### src/rtl/ram_loader.sv
// ram_loader: programming front-end and sole driver of the 16x8 RAM's ADDR/DIN/RI.
//   Normal mode: CPU_ADDR/CPU_DIN/CPU_RI pass straight through (combinational mux).
//   Load mode (PROG_CSn low): bytes arrive MSB-first on PROG_SCK/PROG_SDI, are
//   written to consecutive addresses from 0, and CPU_HOLD stalls the CPU.
// Ports:
//   CLK, RESETn         system clock, async active-low reset
//   PROG_CSn/SCK/SDI    async serial link, resynchronised into CLK
//   CPU_ADDR/DIN/RI     CPU-side RAM request
//   ADDR/DIN/RI         to RAM
//   CPU_HOLD            high while the loader owns the RAM
//   LOADED              sticky: a complete DEPTH-word image was written
module ram_loader #(
  parameter int SYNC_STAGES = 2,
  parameter int ADDR_W      = 4,
  parameter int DATA_W      = 8,
  parameter int DEPTH       = 16
) (
  input  logic              CLK,
  input  logic              RESETn,
  input  logic              PROG_CSn,
  input  logic              PROG_SCK,
  input  logic              PROG_SDI,
  input  logic [ADDR_W-1:0] CPU_ADDR,
  input  logic [DATA_W-1:0] CPU_DIN,
  input  logic              CPU_RI,
  output logic [ADDR_W-1:0] ADDR,
  output logic [DATA_W-1:0] DIN,
  output logic              RI,
  output logic              CPU_HOLD,
  output logic              LOADED
);

  localparam int BCW = $clog2(DATA_W + 1);

  typedef enum logic [1:0] {IDLE, SHIFT, WRITE, FULL} state_t;

  state_t r_state, w_state_nxt;

  logic [SYNC_STAGES-1:0] r_csn_sync, r_sck_sync, r_sdi_sync;
  logic                   r_sck_prev;
  logic [DATA_W-1:0]      r_shreg;
  logic [BCW-1:0]         r_bit_cnt;
  logic [ADDR_W-1:0]      r_addr_cnt;
  logic                   r_loaded;
  logic                   r_hold;
  logic [ADDR_W-1:0]      r_addr;
  logic [DATA_W-1:0]      r_din;
  logic                   r_ri;

  logic w_csn_s, w_sck_s, w_sdi_s, w_sck_rise, w_last_bit, w_last_addr, w_write_go;

  // Synchronisers idle high so reset looks like "no session, SCK high".
  always_ff @(posedge CLK or negedge RESETn) begin
    if (!RESETn) begin
      r_csn_sync <= '1;
      r_sck_sync <= '1;
      r_sdi_sync <= '1;
      r_sck_prev <= 1'b1;
    end else begin
      r_csn_sync <= {r_csn_sync[SYNC_STAGES-2:0], PROG_CSn};
      r_sck_sync <= {r_sck_sync[SYNC_STAGES-2:0], PROG_SCK};
      r_sdi_sync <= {r_sdi_sync[SYNC_STAGES-2:0], PROG_SDI};
      r_sck_prev <= r_sck_sync[SYNC_STAGES-1];
    end
  end

  assign w_csn_s     = r_csn_sync[SYNC_STAGES-1];
  assign w_sck_s     = r_sck_sync[SYNC_STAGES-1];
  // SDI taken from the same stage as SCK so both see identical delay.
  assign w_sdi_s     = r_sdi_sync[SYNC_STAGES-1];
  assign w_sck_rise  = w_sck_s & ~r_sck_prev;
  assign w_last_bit  = (r_bit_cnt == BCW'(DATA_W - 1));
  assign w_last_addr = (r_addr_cnt == ADDR_W'(DEPTH - 1));
  // A CSn rise seen in the same cycle as the final SCK rise cancels the write.
  assign w_write_go  = (r_state == SHIFT) & ~w_csn_s & w_sck_rise & w_last_bit;

  always_ff @(posedge CLK or negedge RESETn) begin
    if (!RESETn) r_state <= IDLE;
    else         r_state <= w_state_nxt;
  end

  always_comb begin
    w_state_nxt = r_state;
    case (r_state)
      IDLE:    if (!w_csn_s) w_state_nxt = SHIFT;
      SHIFT:   if (w_csn_s) w_state_nxt = IDLE;
               else if (w_write_go) w_state_nxt = WRITE;
      WRITE:   w_state_nxt = w_last_addr ? FULL : SHIFT;
      FULL:    if (w_csn_s) w_state_nxt = IDLE;
      default: w_state_nxt = IDLE;
    endcase
  end

  always_ff @(posedge CLK or negedge RESETn) begin
    if (!RESETn) begin
      r_shreg    <= '0;
      r_bit_cnt  <= '0;
      r_addr_cnt <= '0;
      r_loaded   <= 1'b0;
      r_hold     <= 1'b0;
      r_addr     <= '0;
      r_din      <= '0;
      r_ri       <= 1'b0;
    end else begin
      r_ri   <= 1'b0;
      // Rise on the transition out of IDLE, fall one cycle after re-entering it.
      r_hold <= (w_state_nxt != IDLE) | (r_state != IDLE);
      case (r_state)
        IDLE: if (!w_csn_s) begin
          r_addr_cnt <= '0;
          r_bit_cnt  <= '0;
          r_loaded   <= 1'b0;
        end
        SHIFT: if (!w_csn_s && w_sck_rise) begin
          r_shreg <= {r_shreg[DATA_W-2:0], w_sdi_s};
          if (w_last_bit) begin
            r_bit_cnt <= '0;
            r_ri      <= 1'b1;
            r_addr    <= r_addr_cnt;
            r_din     <= {r_shreg[DATA_W-2:0], w_sdi_s};
          end else begin
            r_bit_cnt <= r_bit_cnt + 1'b1;
          end
        end
        WRITE: begin
          r_addr_cnt <= r_addr_cnt + 1'b1;
          if (w_last_addr) r_loaded <= 1'b1;
        end
        default: ;
      endcase
    end
  end

  // Only combinational path: CPU pass-through while IDLE (including during reset).
  assign ADDR     = (r_state == IDLE) ? CPU_ADDR : r_addr;
  assign DIN      = (r_state == IDLE) ? CPU_DIN  : r_din;
  assign RI       = (r_state == IDLE) ? CPU_RI   : r_ri;
  assign CPU_HOLD = r_hold;
  assign LOADED   = r_loaded;

endmodule

### config.mk
export PLATFORM = asap7
export DESIGN_NAME = ram_loader
export DESIGN_NICKNAME = d
export VERILOG_FILES = /design/src/rtl/ram_loader.sv
export SDC_FILE = /design/constraint.sdc
export NUM_CORES = 1
export LEC_CHECK = 0
export BUFFER_PORTS_ARGS = -buffer_cell BUFx2_ASAP7_75t_R
export CAP_MARGIN = 20
export CORE_MARGIN = 3
export CORE_UTILIZATION = 59
export CORNER = BC
export CTS_BUF_LIST = BUFx8_ASAP7_75t_R
export CTS_CLUSTER_DIAMETER = 10
export DETAILED_ROUTE_END_ITERATION = 16
export PLACE_DENSITY = 0.83
export RECOVER_POWER = 100
export SYNTH_ARGS = -nofsm -noshare
export SYNTH_HDL_FRONTEND = slang
export SYNTH_SLANG_ARGS = --single-unit
### constraint.sdc
# times in ps, capacitances in fF
create_clock -name CLK -period 190 [get_ports CLK]
set_input_delay 9.5 -clock CLK [delete_from_list [all_inputs] [get_ports CLK]]
set_output_delay 9.5 -clock CLK [all_outputs]
set_load 2 [all_outputs]
==> results of run 1 <==
==> worst min path at each step <==
stage	slack (ps)	to	cells after the start	from
after global placement	11	r_sck_sync[0]$_DFF_PN1_	1	PROG_SCK
after detailed placement	11	r_sck_sync[0]$_DFF_PN1_	1	PROG_SCK
after floorplan	-16	r_csn_sync[0]$_DFF_PN1_	0	RESETn
after CTS	2	r_sdi_sync[0]$_DFF_PN1_	3	RESETn
final	-0.08	r_sdi_sync[1]$_DFF_PN1_	3	RESETn
after global routing	1	r_sck_prev$_DFF_PN1_	3	RESETn
==> registers in the layout, summed over array words and instances, names as in the netlist <==
signal / cells
r_addr_cnt: 4
r_shreg: 7
r_ri: 1
r_state: 2
r_sck_sync: 2
r_sck_prev: 1
r_csn_sync: 2
LOADED: 1
r_addr: 4
r_sdi_sync: 2
r_bit_cnt: 4
r_din: 8
CPU_HOLD: 1
==> report_power, final <==
part	switching, W	leakage (nW)	internal (W)
Sequential	0.0000268	4.24	0.000247
Clock	0.000112	0.924	0.000128
Combinational	0.0000544	10.7	0.0000445
Total	0.000194	15.8	0.000419
==> worst max-delay path, stage by stage (launching register included) <==
cell and delay, ps:
DFFASRHQNx1 47, BUFx2 23, INVx2 12, AND5x2 35, BUFx3 25, AND3x1 23, AOI21x1 7
==> cells by family (layout without fill, tap and decap cells) <==
kind of cell	count (synthesis)	after routing	synth area share, %
compound gates	49	49	18.6
other cells	1	39	0.156
flops	39	39	52.7
buf+inv	25	78	7.12
simple gates	61	61	21.4
==> cells in the final DEF (no fill, tap or decap) <==
master / count
AND4x1: 2
INVx4: 1
AO21x1: 17
AND3x4: 1
AND3x1: 12
OR4x1: 3
OR5x1: 1
BUFx2: 49
AOI21x1: 21
INVx5: 1
AND2x4: 1
AND3x2: 1
NAND3x1: 1
INVx2: 3
NAND2x1: 9
BUFx3: 6
NAND2x2: 1
OAI22x1: 3
INVx3: 1
OAI21x1: 2
AND2x2: 9
TIEHIx1: 39
NOR2x1: 14
BUFx8: 5
OA21x2: 6
AND5x2: 1
OR3x1: 5
DFFASRHQNx1: 39
INVx1: 12
==> metal layers <==
| layer | routed length, um | vias to the layer above | GRT usage, % |
|---|---|---|---|
| M4 | 64 | 23 | 1.70 |
| M2 | 194 | 1012 | 8.82 |
| M6 | 0 | 0 | 0 |
| M3 | 246 | 105 | 7.16 |
| M1 | - | 727 | - |
| M5 | 28 | 0 | 1.51 |
| M7 | 0 | - | 0 |
==> cell usage after synthesis <==
master | instances | area, sq um
NOR2x1 | 14 | 1.22
AND2x2 | 10 | 0.875
INVx2 | 2 | 0.117
BUFx3 | 1 | 0.0875
OR3x1 | 5 | 0.437
OA21x2 | 6 | 0.612
OAI22x1 | 3 | 0.437
NAND2x1 | 9 | 0.787
BUFx4f | 1 | 0.117
NAND2x2 | 1 | 0.146
BUFx12f | 1 | 0.262
INVx4 | 1 | 0.0875
AND5x2 | 1 | 0.292
AND3x1 | 12 | 1.05
OAI21x1 | 2 | 0.233
INVx1 | 12 | 0.525
BUFx2 | 3 | 0.219
NAND3x1 | 1 | 0.160
TIEHIx1 | 1 | 0.0437
OR4x1 | 3 | 0.306
DFFASRHQNx1 | 39 | 14.8
AND4x1 | 2 | 0.204
AO21x1 | 17 | 1.49
AOI21x1 | 21 | 2.45
OR5x1 | 1 | 0.117
BUFx6f | 4 | 0.583
AND3x4 | 2 | 0.408
==> per-stage QoR <==
| stage | hold slack [ps] | area [sq um] | util, % | total power [W] | worst slack [ps] |
|---|---|---|---|---|---|
| floorplan | -16.3 | 29.7 | - | 0.000345 | 19.9 |
| global placement | 10.7 | 32.9 | 74.0 | 0.000370 | 20.8 |
| detailed placement | 10.7 | 32.9 | 74.0 | 0.000372 | 17.1 |
| CTS | 1.57 | 34.9 | 78.6 | 0.000615 | 2.41 |
| global route | 1.43 | 35.0 | 78.8 | 0.000632 | 4.53 |
| finish | -0.0842 | 35.0 | 78.8 | 0.000613 | 8.28 |
==> final cells by class <==
cell class / instances / area [sq um] / area share (%)
Clock buffer: 5 / 0.875 / 2.50
Clock inverter: 3 / 0.233 / 0.666
Inverter: 15 / 0.729 / 2.08
Multi-Input combinational cell: 110 / 11.2 / 31.9
Sequential cell: 39 / 14.8 / 42.2
Tap cell: 48 / 1.40 / 4.00
Tie cell: 39 / 1.71 / 4.87
Timing Repair Buffer: 55 / 4.10 / 11.7
==> repair_timing <==
action | in CTS | in global routing
resized for setup | 1 | 0
setup buffers | 0 | 3
setup endpoints to repair | 11 | 13
hold buffers | 12 | 0
endpoints found under the hold margin | 22 | 0
==> impl_metrics.py, run 1 <==
metrics = {
    "yosys": {
        "synth_warnings": 1,
        "synth_cell_type_count": 27,
        "ys_ff_latch": 39,
        "syn_area_per_cell_sq_um": 0.160,
        "yosysSeqAreaShare_pct": 52.7,
        "synthCells": 175,
        "mappedNetlistArea_sq_um": 28.1,
    },
    "final_layout": {
        "nFillCells": 220,
        "drive_gt1_share_pct": 32.3,
        "final_cells": 314,
        "area_growth_pct": 24.8,
        "nNetsFinal": 283,
        "n_antenna_cell": 0,
    },
    "worst_setup_path": {
        "startpoint_type": "flop",
        "cp-startpoint": "r_state[0]$_DFF_PN0_",
        "crit_fanout": 15,
        "arrival_ps": 212,
        "reg2reg_depth": 6,
        "endpoint_kind": "flop",
        "required_ps": 220,
        "reg2reg_slack_ps": 8,
        "r2r_start": "r_state[0]$_DFF_PN0_",
        "path_class": "reg2reg",
        "crit_end": "r_din[3]$_DFFE_PN0P_",
        "rr_endpoint": "r_din[3]$_DFFE_PN0P_",
    },
    "clock_tree": {
        "clk_latency_ps": 37,
        "cts_tree": "done",
        "clk_pin_slew_ps": 14,
        "cts.sinks": 39,
        "cts_max_path_buffers": 2,
        "cts_buffers": 5,
        "htreeDepth": 2,
        "cts-root-buf": "BUFx8",
    },
    "power": {
        "p_leak_nw": 15.8,
        "pwr_density_cell_nw_per_um2": 17500,
        "ir_drop_mv": 6.61,
    },
    "place": {
        "dp_cells": 291,
        "gp_congestion": 0.501,
        "io_buffers": 32,
        "place_hpwl_um": 401,
    },
    "detailed_routing": {
        "drt-initial-drc-count": 45,
        "antenna_left": 0,
        "wl_per_cell_um": 1.70,
        "drcViolationCount": 0,
        "vias": 1867,
        "viasPerCell": 5.95,
        "dr.pass1.iters": 3,
        "routed_wl_um": 533,
    },
    "sta": {
        "slew_viol_final": 0,
        "worstMarginPinSlew_ps": 64.6,
        "period_share_pct": 95.6,
        "maxSlewHeadroom_pct": 79.8,
        "fin_crit_ps": 182,
        "fmax_mhz": 5500,
        "holdWs_ps": -0.0842,
        "finalSetupViolations": 0,
        "tns_ps": 0,
        "hold_violations": 3,
        "rsz0062_at_grt": "no",
        "fin_worst_skew_ps": 2.67,
    },
    "grt": {
        "grt_use_total_pct": 3.93,
        "grt_pass1_wl_um": 844,
        "grt_pass1_vias": 1701,
        "grt_max_degree": 25,
        "grt-ovfl-total": 0,
    },
    "status": {
        "violations": "negative hold slack",
        "status": "complete, but fails checks",
    },
    "floorplanning": {
        "start_util_pct": 63.1,
        "num_rows": 24,
        "die_area_sq_um": 166,
        "die_h_um": 12.9,
        "io_pins": 33,
        "core_area_sq_um": 44.4,
        "die_x_um": 12.9,
    },
    "run": {
        "cap_viol_max_count": 0,
    },
    "min_path": {
        "holdCritPathClass": "in2async",
    },
}
Note: power is estimated with default switching activity, not from simulation.
==> run 2, diff against run 1 <==
- CELL_PAD_IN_SITES_DETAIL_PLACEMENT: default -> 1
- CELL_PAD_IN_SITES_GLOBAL_PLACEMENT: default -> 2
- CORE_MARGIN: 3 -> default
- CORE_UTILIZATION: 59 -> 40
- PLACE_DENSITY: 0.83 -> default
- PLACE_DENSITY_LB_ADDON: default -> 0.1
==> run 2 against run 1 <==
The flow now finishes without violations. Sequential share of layout area shrank 0.61 points. Via count shrank 0.16%. Critical path depth shrank 2. Count of clock-buffer cells in the layout is the same. Register-to-register slack gained 2 ps. Fmax grew 0.81%. Worst hold slack gained 4.4 ps. Sequential power is essentially flat. Final cell count grew 3.8%. Global-route usage grew 2.4 points. Final area grew 1.5%. Largest power group unchanged.
==> impl_metrics.py, run 2 (same netlist as run 1, synthesis figures left out) <==
metrics = {
    "worst_setup_path": {
        "r2r_start": "r_state[1]$_DFF_PN0_",
        "crit_chain": "AND2x4 > NOR2x1 > AO21x1 > BUFx2",
        "crit_family": "flip-flops",
        "max_stage_delay_ps": 51,
        "cp_slowest_cell": "DFFASRHQNx1",
        "path_buf_inv": 1,
        "reg2reg_slack_ps": 10,
        "worst-path-stages": 4,
        "arrival_ps": 171,
        "endpoint_kind": "output pin",
        "crit_fanout": 24,
        "path_class": "reg2out",
        "reg2reg_depth": 5,
        "rr_endpoint": "r_bit_cnt[1]$_DFFE_PN0P_",
        "startpoint_type": "flop",
        "required_ps": 181,
    },
    "clock_tree": {
        "cts_tree": "done",
        "clk_latency_ps": 36,
        "cts_buffers": 5,
        "cts.sinks": 39,
        "htreeDepth": 2,
        "clk_pin_slew_ps": 12,
        "cts_max_path_buffers": 2,
        "cts-root-buf": "BUFx8",
    },
    "place": {
        "gp_congestion": 0.538,
        "io_buffers": 32,
        "post_dp_cell_area_sq_um": 33.4,
        "place_hpwl_um": 393,
    },
    "detailed_routing": {
        "antenna_left": 0,
        "routed_wl_um": 523,
        "viasPerCell": 5.72,
        "drcViolationCount": 0,
        "drt-initial-drc-count": 18,
        "vias": 1864,
        "wl_per_cell_um": 1.60,
        "dr.pass1.iters": 4,
    },
    "final_layout": {
        "top_register": "r_din",
        "nNetsFinal": 283,
        "n_antenna_cell": 0,
        "final_cell_mix": "BUFx2 (48), DFFASRHQNx1 (39), TIEHIx1 (39), AOI21x1 (21), AO21x1 (17)",
        "largest_register_ffs": 8,
        "drive_gt1_share_pct": 32.0,
        "design_area_sq_um": 35.5,
        "reg.largest.list": "r_din: 8 flops, r_shreg: 7 flops",
        "finalCoreUtilization_pct": 52.7,
        "layout_commonest_cell": "BUFx2",
        "area_growth_pct": 26.6,
    },
    "sta": {
        "fmax_mhz": 5550,
        "finalSetupViolations": 0,
        "hold_violations": 0,
        "slew_viol_final": 0,
        "maxSlewHeadroom_pct": 54.6,
        "period_share_pct": 94.9,
        "fin_worst_skew_ps": 1.76,
        "tns_ps": 0,
        "fin_crit_ps": 180,
        "rsz0062_at_grt": "no",
        "worstMarginPinSlew_ps": 145,
    },
    "power": {
        "finalPower_w": 0.000614,
        "pwr_density_cell_nw_per_um2": 17300,
        "ir_drop_mv": 3.72,
        "p_leak_nw": 16.2,
    },
    "floorplanning": {
        "start_util_pct": 41.6,
        "core_area_sq_um": 67.4,
        "die_h_um": 10.4,
        "die_area_sq_um": 108,
        "die_x_um": 10.4,
        "num_rows": 30,
        "io_pins": 33,
    },
    "grt": {
        "grt_max_degree": 40,
        "grt_pass1_vias": 1934,
        "grt-ovfl-total": 0,
        "grt_use_total_pct": 6.35,
        "grt_pass1_wl_um": 884,
    },
    "run": {
        "cap_viol_max_count": 0,
    },
    "status": {
        "status": "finished, final reports clean",
    },
    "min_path": {
        "holdCritPathClass": "in2async",
    },
}
## run 2: cell types whose count changed in the layout (fill, tap and decap cells not counted)
| cell | change |
|---|---|
| INVx5 | -1 |
| INVx4 | +2 |
| AND3x4 | +1 |
| INVx1 | +1 |
| BUFx2 | -1 |
| INVx2 | -1 |
| INVx3 | -1 |
| BUFx6f | +1 |
| AND3x2 | -1 |
## run 2: per-layer routing
layer | track usage (%) | vias up | wire length, um
M1 | - | 727 | -
M2 | 12.9 | 1044 | 199
M3 | 13.2 | 71 | 270
M4 | 2.01 | 22 | 32
M5 | 2.86 | 0 | 21
M6 | 0 | 0 | 0
M7 | 0 | - | 0
## run 2: worst reg2reg max path: cells and delay by family, from the launching register on
| family | cells | stage delay [ps] |
|---|---|---|
| compound gates | 1 | 16 |
| buf+inv | 3 | 63 |
| simple gates | 1 | 36 |
| flops | 1 | 51 |
## run 2: how the worst max path moves through the flow
stage / start / end
floorplan: r_csn_sync[1]$_DFF_PN1_ / r_bit_cnt[2]$_DFFE_PN0P_
global placement: r_csn_sync[1]$_DFF_PN1_ / r_state[0]$_DFF_PN0_
detailed placement: r_csn_sync[1]$_DFF_PN1_ / r_state[0]$_DFF_PN0_
CTS: r_state[1]$_DFF_PN0_ / RI
global route: r_state[1]$_DFF_PN0_ / DIN[2]
finish: r_state[1]$_DFF_PN0_ / DIN[2]
## run 2: metrics by stage
stage	setup slack [ps]	std cells	hold WS, ps
after floorplan	19.9	213	-16.3
after global placement	21.4	304	10.6
after detailed placement	18.9	304	10.7
after CTS	3.99	324	6.26
after global routing	2.78	326	5.96
final	9.74	326	4.36
## run 2: area by class of cell
class / count / area, sq um
clock buffers: 5 / 0.875
well taps: 60 / 1.75
repair buffers: 55 / 4.17
clock inverters: 3 / 0.233
multi-input cells: 110 / 11.3
tie cells: 39 / 1.71
inverters: 15 / 0.714
fillers: 463 / 31.8
flip-flops and latches: 39 / 14.8
## run 2: report_power, final
part	total (W)	switching, W	leakage [nW]	internal, W
combinational	0.0000973	0.0000534	11.0	0.0000439
clock	0.000242	0.000115	0.924	0.000127
sequential	0.000275	0.0000279	4.24	0.000247
total	0.000614	0.000196	16.2	0.000418
## run 2: repair_timing
item                                    4_1_cts  5_1_grt
endpoints found under the setup margin       11        8
hold endpoints to repair                      5        0
gates resized for setup                       1        0
setup buffers                                 2        2
hold buffers                                 10        0
==> run 3, diff against run 2 <==
- ABC_AREA: default -> 1
- CORE_UTILIZATION: 40 -> 41
==> run 3 against run 2 <==
Register-to-register slack worse by 3 ps. First-iteration DRC count is 5.6% higher. Clock power is 5% lower. Final area is 14% higher. Clock skew is 0.48 ps higher. Synthesized area is 16% higher. Critical path type unchanged. Largest cell class unchanged. Highest routed layer unchanged.
==> impl_metrics.py, run 3 <==
metrics = {
    "clock_tree": {
        "cts_tree": "done",
        "cts_max_path_buffers": 2,
        "clk_latency_ps": 36,
        "cts.sinks": 39,
        "cts-root-buf": "BUFx8",
        "clk_pin_slew_ps": 12,
        "htreeDepth": 2,
        "cts_buffers": 5,
    },
    "final_layout": {
        "final_cell_mix": "BUFx2 (46), INVx1 (42), DFFASRHQNx1 (39), TIEHIx1 (39), NAND2x1 (25)",
        "n_antenna_cell": 0,
        "nNetsFinal": 332,
        "drive_gt1_share_pct": 27.0,
        "reg.largest.list": "r_din: 8 flops, r_shreg: 7 flops",
        "design_area_sq_um": 40.5,
        "nFillCells": 571,
        "area_growth_pct": 24.1,
        "largest_register_ffs": 8,
        "layout_commonest_cell": "BUFx2",
        "regArea_sq_um": 14.8,
        "top_register": "r_din",
        "multiInputGateArea_sq_um": 14.7,
        "finalCoreUtilization_pct": 52.9,
    },
    "yosys": {
        "async_flop_share_pct": 100,
        "yosys.area_share.xor_xnor_pct": 1.47,
        "synth_top_area_share_pct": 45.3,
        "mappedNetlistArea_sq_um": 32.6,
        "synth_compound_area_share_pct": 14.6,
        "synth_adder_area_share_pct": 0,
        "ys_ff_latch": 39,
        "synth_comb_area_leader": "simple AND/OR/NAND/NOR gates",
        "synthCells": 221,
        "synth_cell_type_count": 22,
        "yosys.area_share.simple_pct": 29.4,
        "yosysSeqAreaShare_pct": 45.3,
        "synth_warnings": 1,
        "ys_top_cells_by_area": "DFFASRHQNx1 (45%), NAND2x1 (6.4%), AOI21x1 (5.7%), INVx1 (5.4%), NOR3x2 (5.4%)",
        "dominantRegCellSynth": "DFFASRHQNx1",
        "synth_area_leader_cell": "DFFASRHQNx1",
        "syn_area_per_cell_sq_um": 0.148,
        "synth_most_common_cell": "INVx1",
        "synth_common_cells": "INVx1 (40), DFFASRHQNx1 (39), NAND2x1 (24)",
    },
    "sta": {
        "hold_violations": 0,
        "period_share_pct": 96.9,
        "slew_viol_final": 0,
        "fin_worst_skew_ps": 2.24,
        "finalSetupViolations": 0,
        "fin_crit_ps": 184,
        "fmax_mhz": 5430,
        "maxSlewHeadroom_pct": 63.5,
        "rsz0062_at_grt": "no",
        "holdWs_ps": 5.08,
        "worstMarginPinSlew_ps": 117,
        "tns_ps": 0,
    },
    "detailed_routing": {
        "routed_wl_um": 558,
        "antenna_left": 0,
        "vias": 2083,
        "wl_per_cell_um": 1.47,
        "dr.pass1.iters": 2,
        "drt-initial-drc-count": 19,
        "drcViolationCount": 0,
        "viasPerCell": 5.50,
    },
    "min_path": {
        "holdCritPathClass": "in2async",
    },
    "place": {
        "place_hpwl_um": 426,
        "post_dp_cell_area_sq_um": 38.7,
        "io_buffers": 32,
        "gp_congestion": 0.533,
    },
    "power": {
        "finalPower_w": 0.000597,
        "pwr_density_cell_nw_per_um2": 14700,
        "p_leak_nw": 18.8,
        "ir_drop_mv": 3.73,
    },
    "grt": {
        "grt_max_degree": 34,
        "grt_pass1_wl_um": 957,
        "grt-ovfl-total": 0,
        "grt_use_total_pct": 6.16,
        "grt_pass1_vias": 2090,
    },
    "floorplanning": {
        "num_rows": 32,
        "start_util_pct": 42.6,
        "die_x_um": 10.9,
        "die_h_um": 10.9,
        "io_pins": 33,
        "die_area_sq_um": 119,
        "core_area_sq_um": 76.5,
    },
    "worst_setup_path": {
        "cpMostUsedCell": "BUFx2",
        "required_ps": 181,
        "cp_slowest_cell": "DFFASRHQNx1",
        "crit_chain": "BUFx2 > BUFx3 > AND3x1 > AO21x1 > BUFx2",
        "crit_fanout": 13,
        "path_class": "reg2out",
        "endpoint_kind": "output pin",
        "arrival_ps": 175,
        "max_stage_delay_ps": 44,
        "startpoint_type": "flop",
    },
    "run": {
        "cap_viol_max_count": 0,
    },
    "status": {
        "status": "finished, final reports clean",
    },
}
-- run 3: per-layer routing --
metal	wire length (um)	part of all wire [%]	global-route usage (%)
M7	0	0	0
M6	0	0	0
M5	20	3.6	2.21
M4	28	5.0	1.69
M3	261	47	11.7
M2	248	44	14.7
-- run 3: path summary, 6_finish.rpt --
kind                                         start                       end  slack (ps)  depth (start not counted)
max                           r_state[0]$_DFF_PN0_                    DIN[1]           6                          5
min                                         RESETn  r_bit_cnt[0]$_DFFE_PN0P_           5                          2
min in group CLK                          PROG_SDI   r_sdi_sync[0]$_DFF_PN1_           7                          4
min reg2reg                r_sdi_sync[0]$_DFF_PN1_   r_sdi_sync[1]$_DFF_PN1_          31                          1
max reg2reg                   r_state[0]$_DFF_PN0_      r_din[1]$_DFFE_PN0P_           8                          8
max in group asynchronous                   RESETn      r_din[0]$_DFFE_PN0P_         120                          3
-- run 3: worst max-delay path: cells and delay by family, from the launching register on --
kind | cells | cell delay, ps
DFF | 1 | 44
AOI/OAI and AO/OA | 1 | 15
and+or+nand+nor | 1 | 17
buffers and inverters | 3 | 58
-- run 3: layout make-up --
cell class	instances	area share, %
flip-flops and latches	39	36.5
multi-input cells	130	36.3
repair buffers	57	11.1
inverters	42	4.75
well taps	64	4.61
tie cells	39	4.21
clock buffers	5	2.16
clock inverters	3	0.360
-- run 3: where the power goes --
group          total [W]  internal (W)  switching, W
Sequential      0.000240      0.000225     0.0000148
Clock           0.000230      0.000123      0.000107
Combinational   0.000127     0.0000492     0.0000782
Total           0.000597      0.000398      0.000200
-- run 3: stage by stage --
step | setup WS [ps] | std cells
after global routing | 1.44 | 379
final | 5.98 | 379
after global placement | 23.2 | 359
after detailed placement | 20.9 | 359
after floorplan | 7.45 | 259
after CTS | 7.10 | 379
-- run 3: what timing repair did --
item	4_1_cts	5_1_grt
hold buffers	10	0
setup buffers	2	0
resized for setup	0	0
endpoints found under the setup margin	1	0
hold endpoints to repair	28	0
-- run 3: logic make-up after synthesis --
logic type	Yosys count
simple gates	82
buf+inv	51
compound gates	45
flops	39
xor+xnor	3
other cells	1
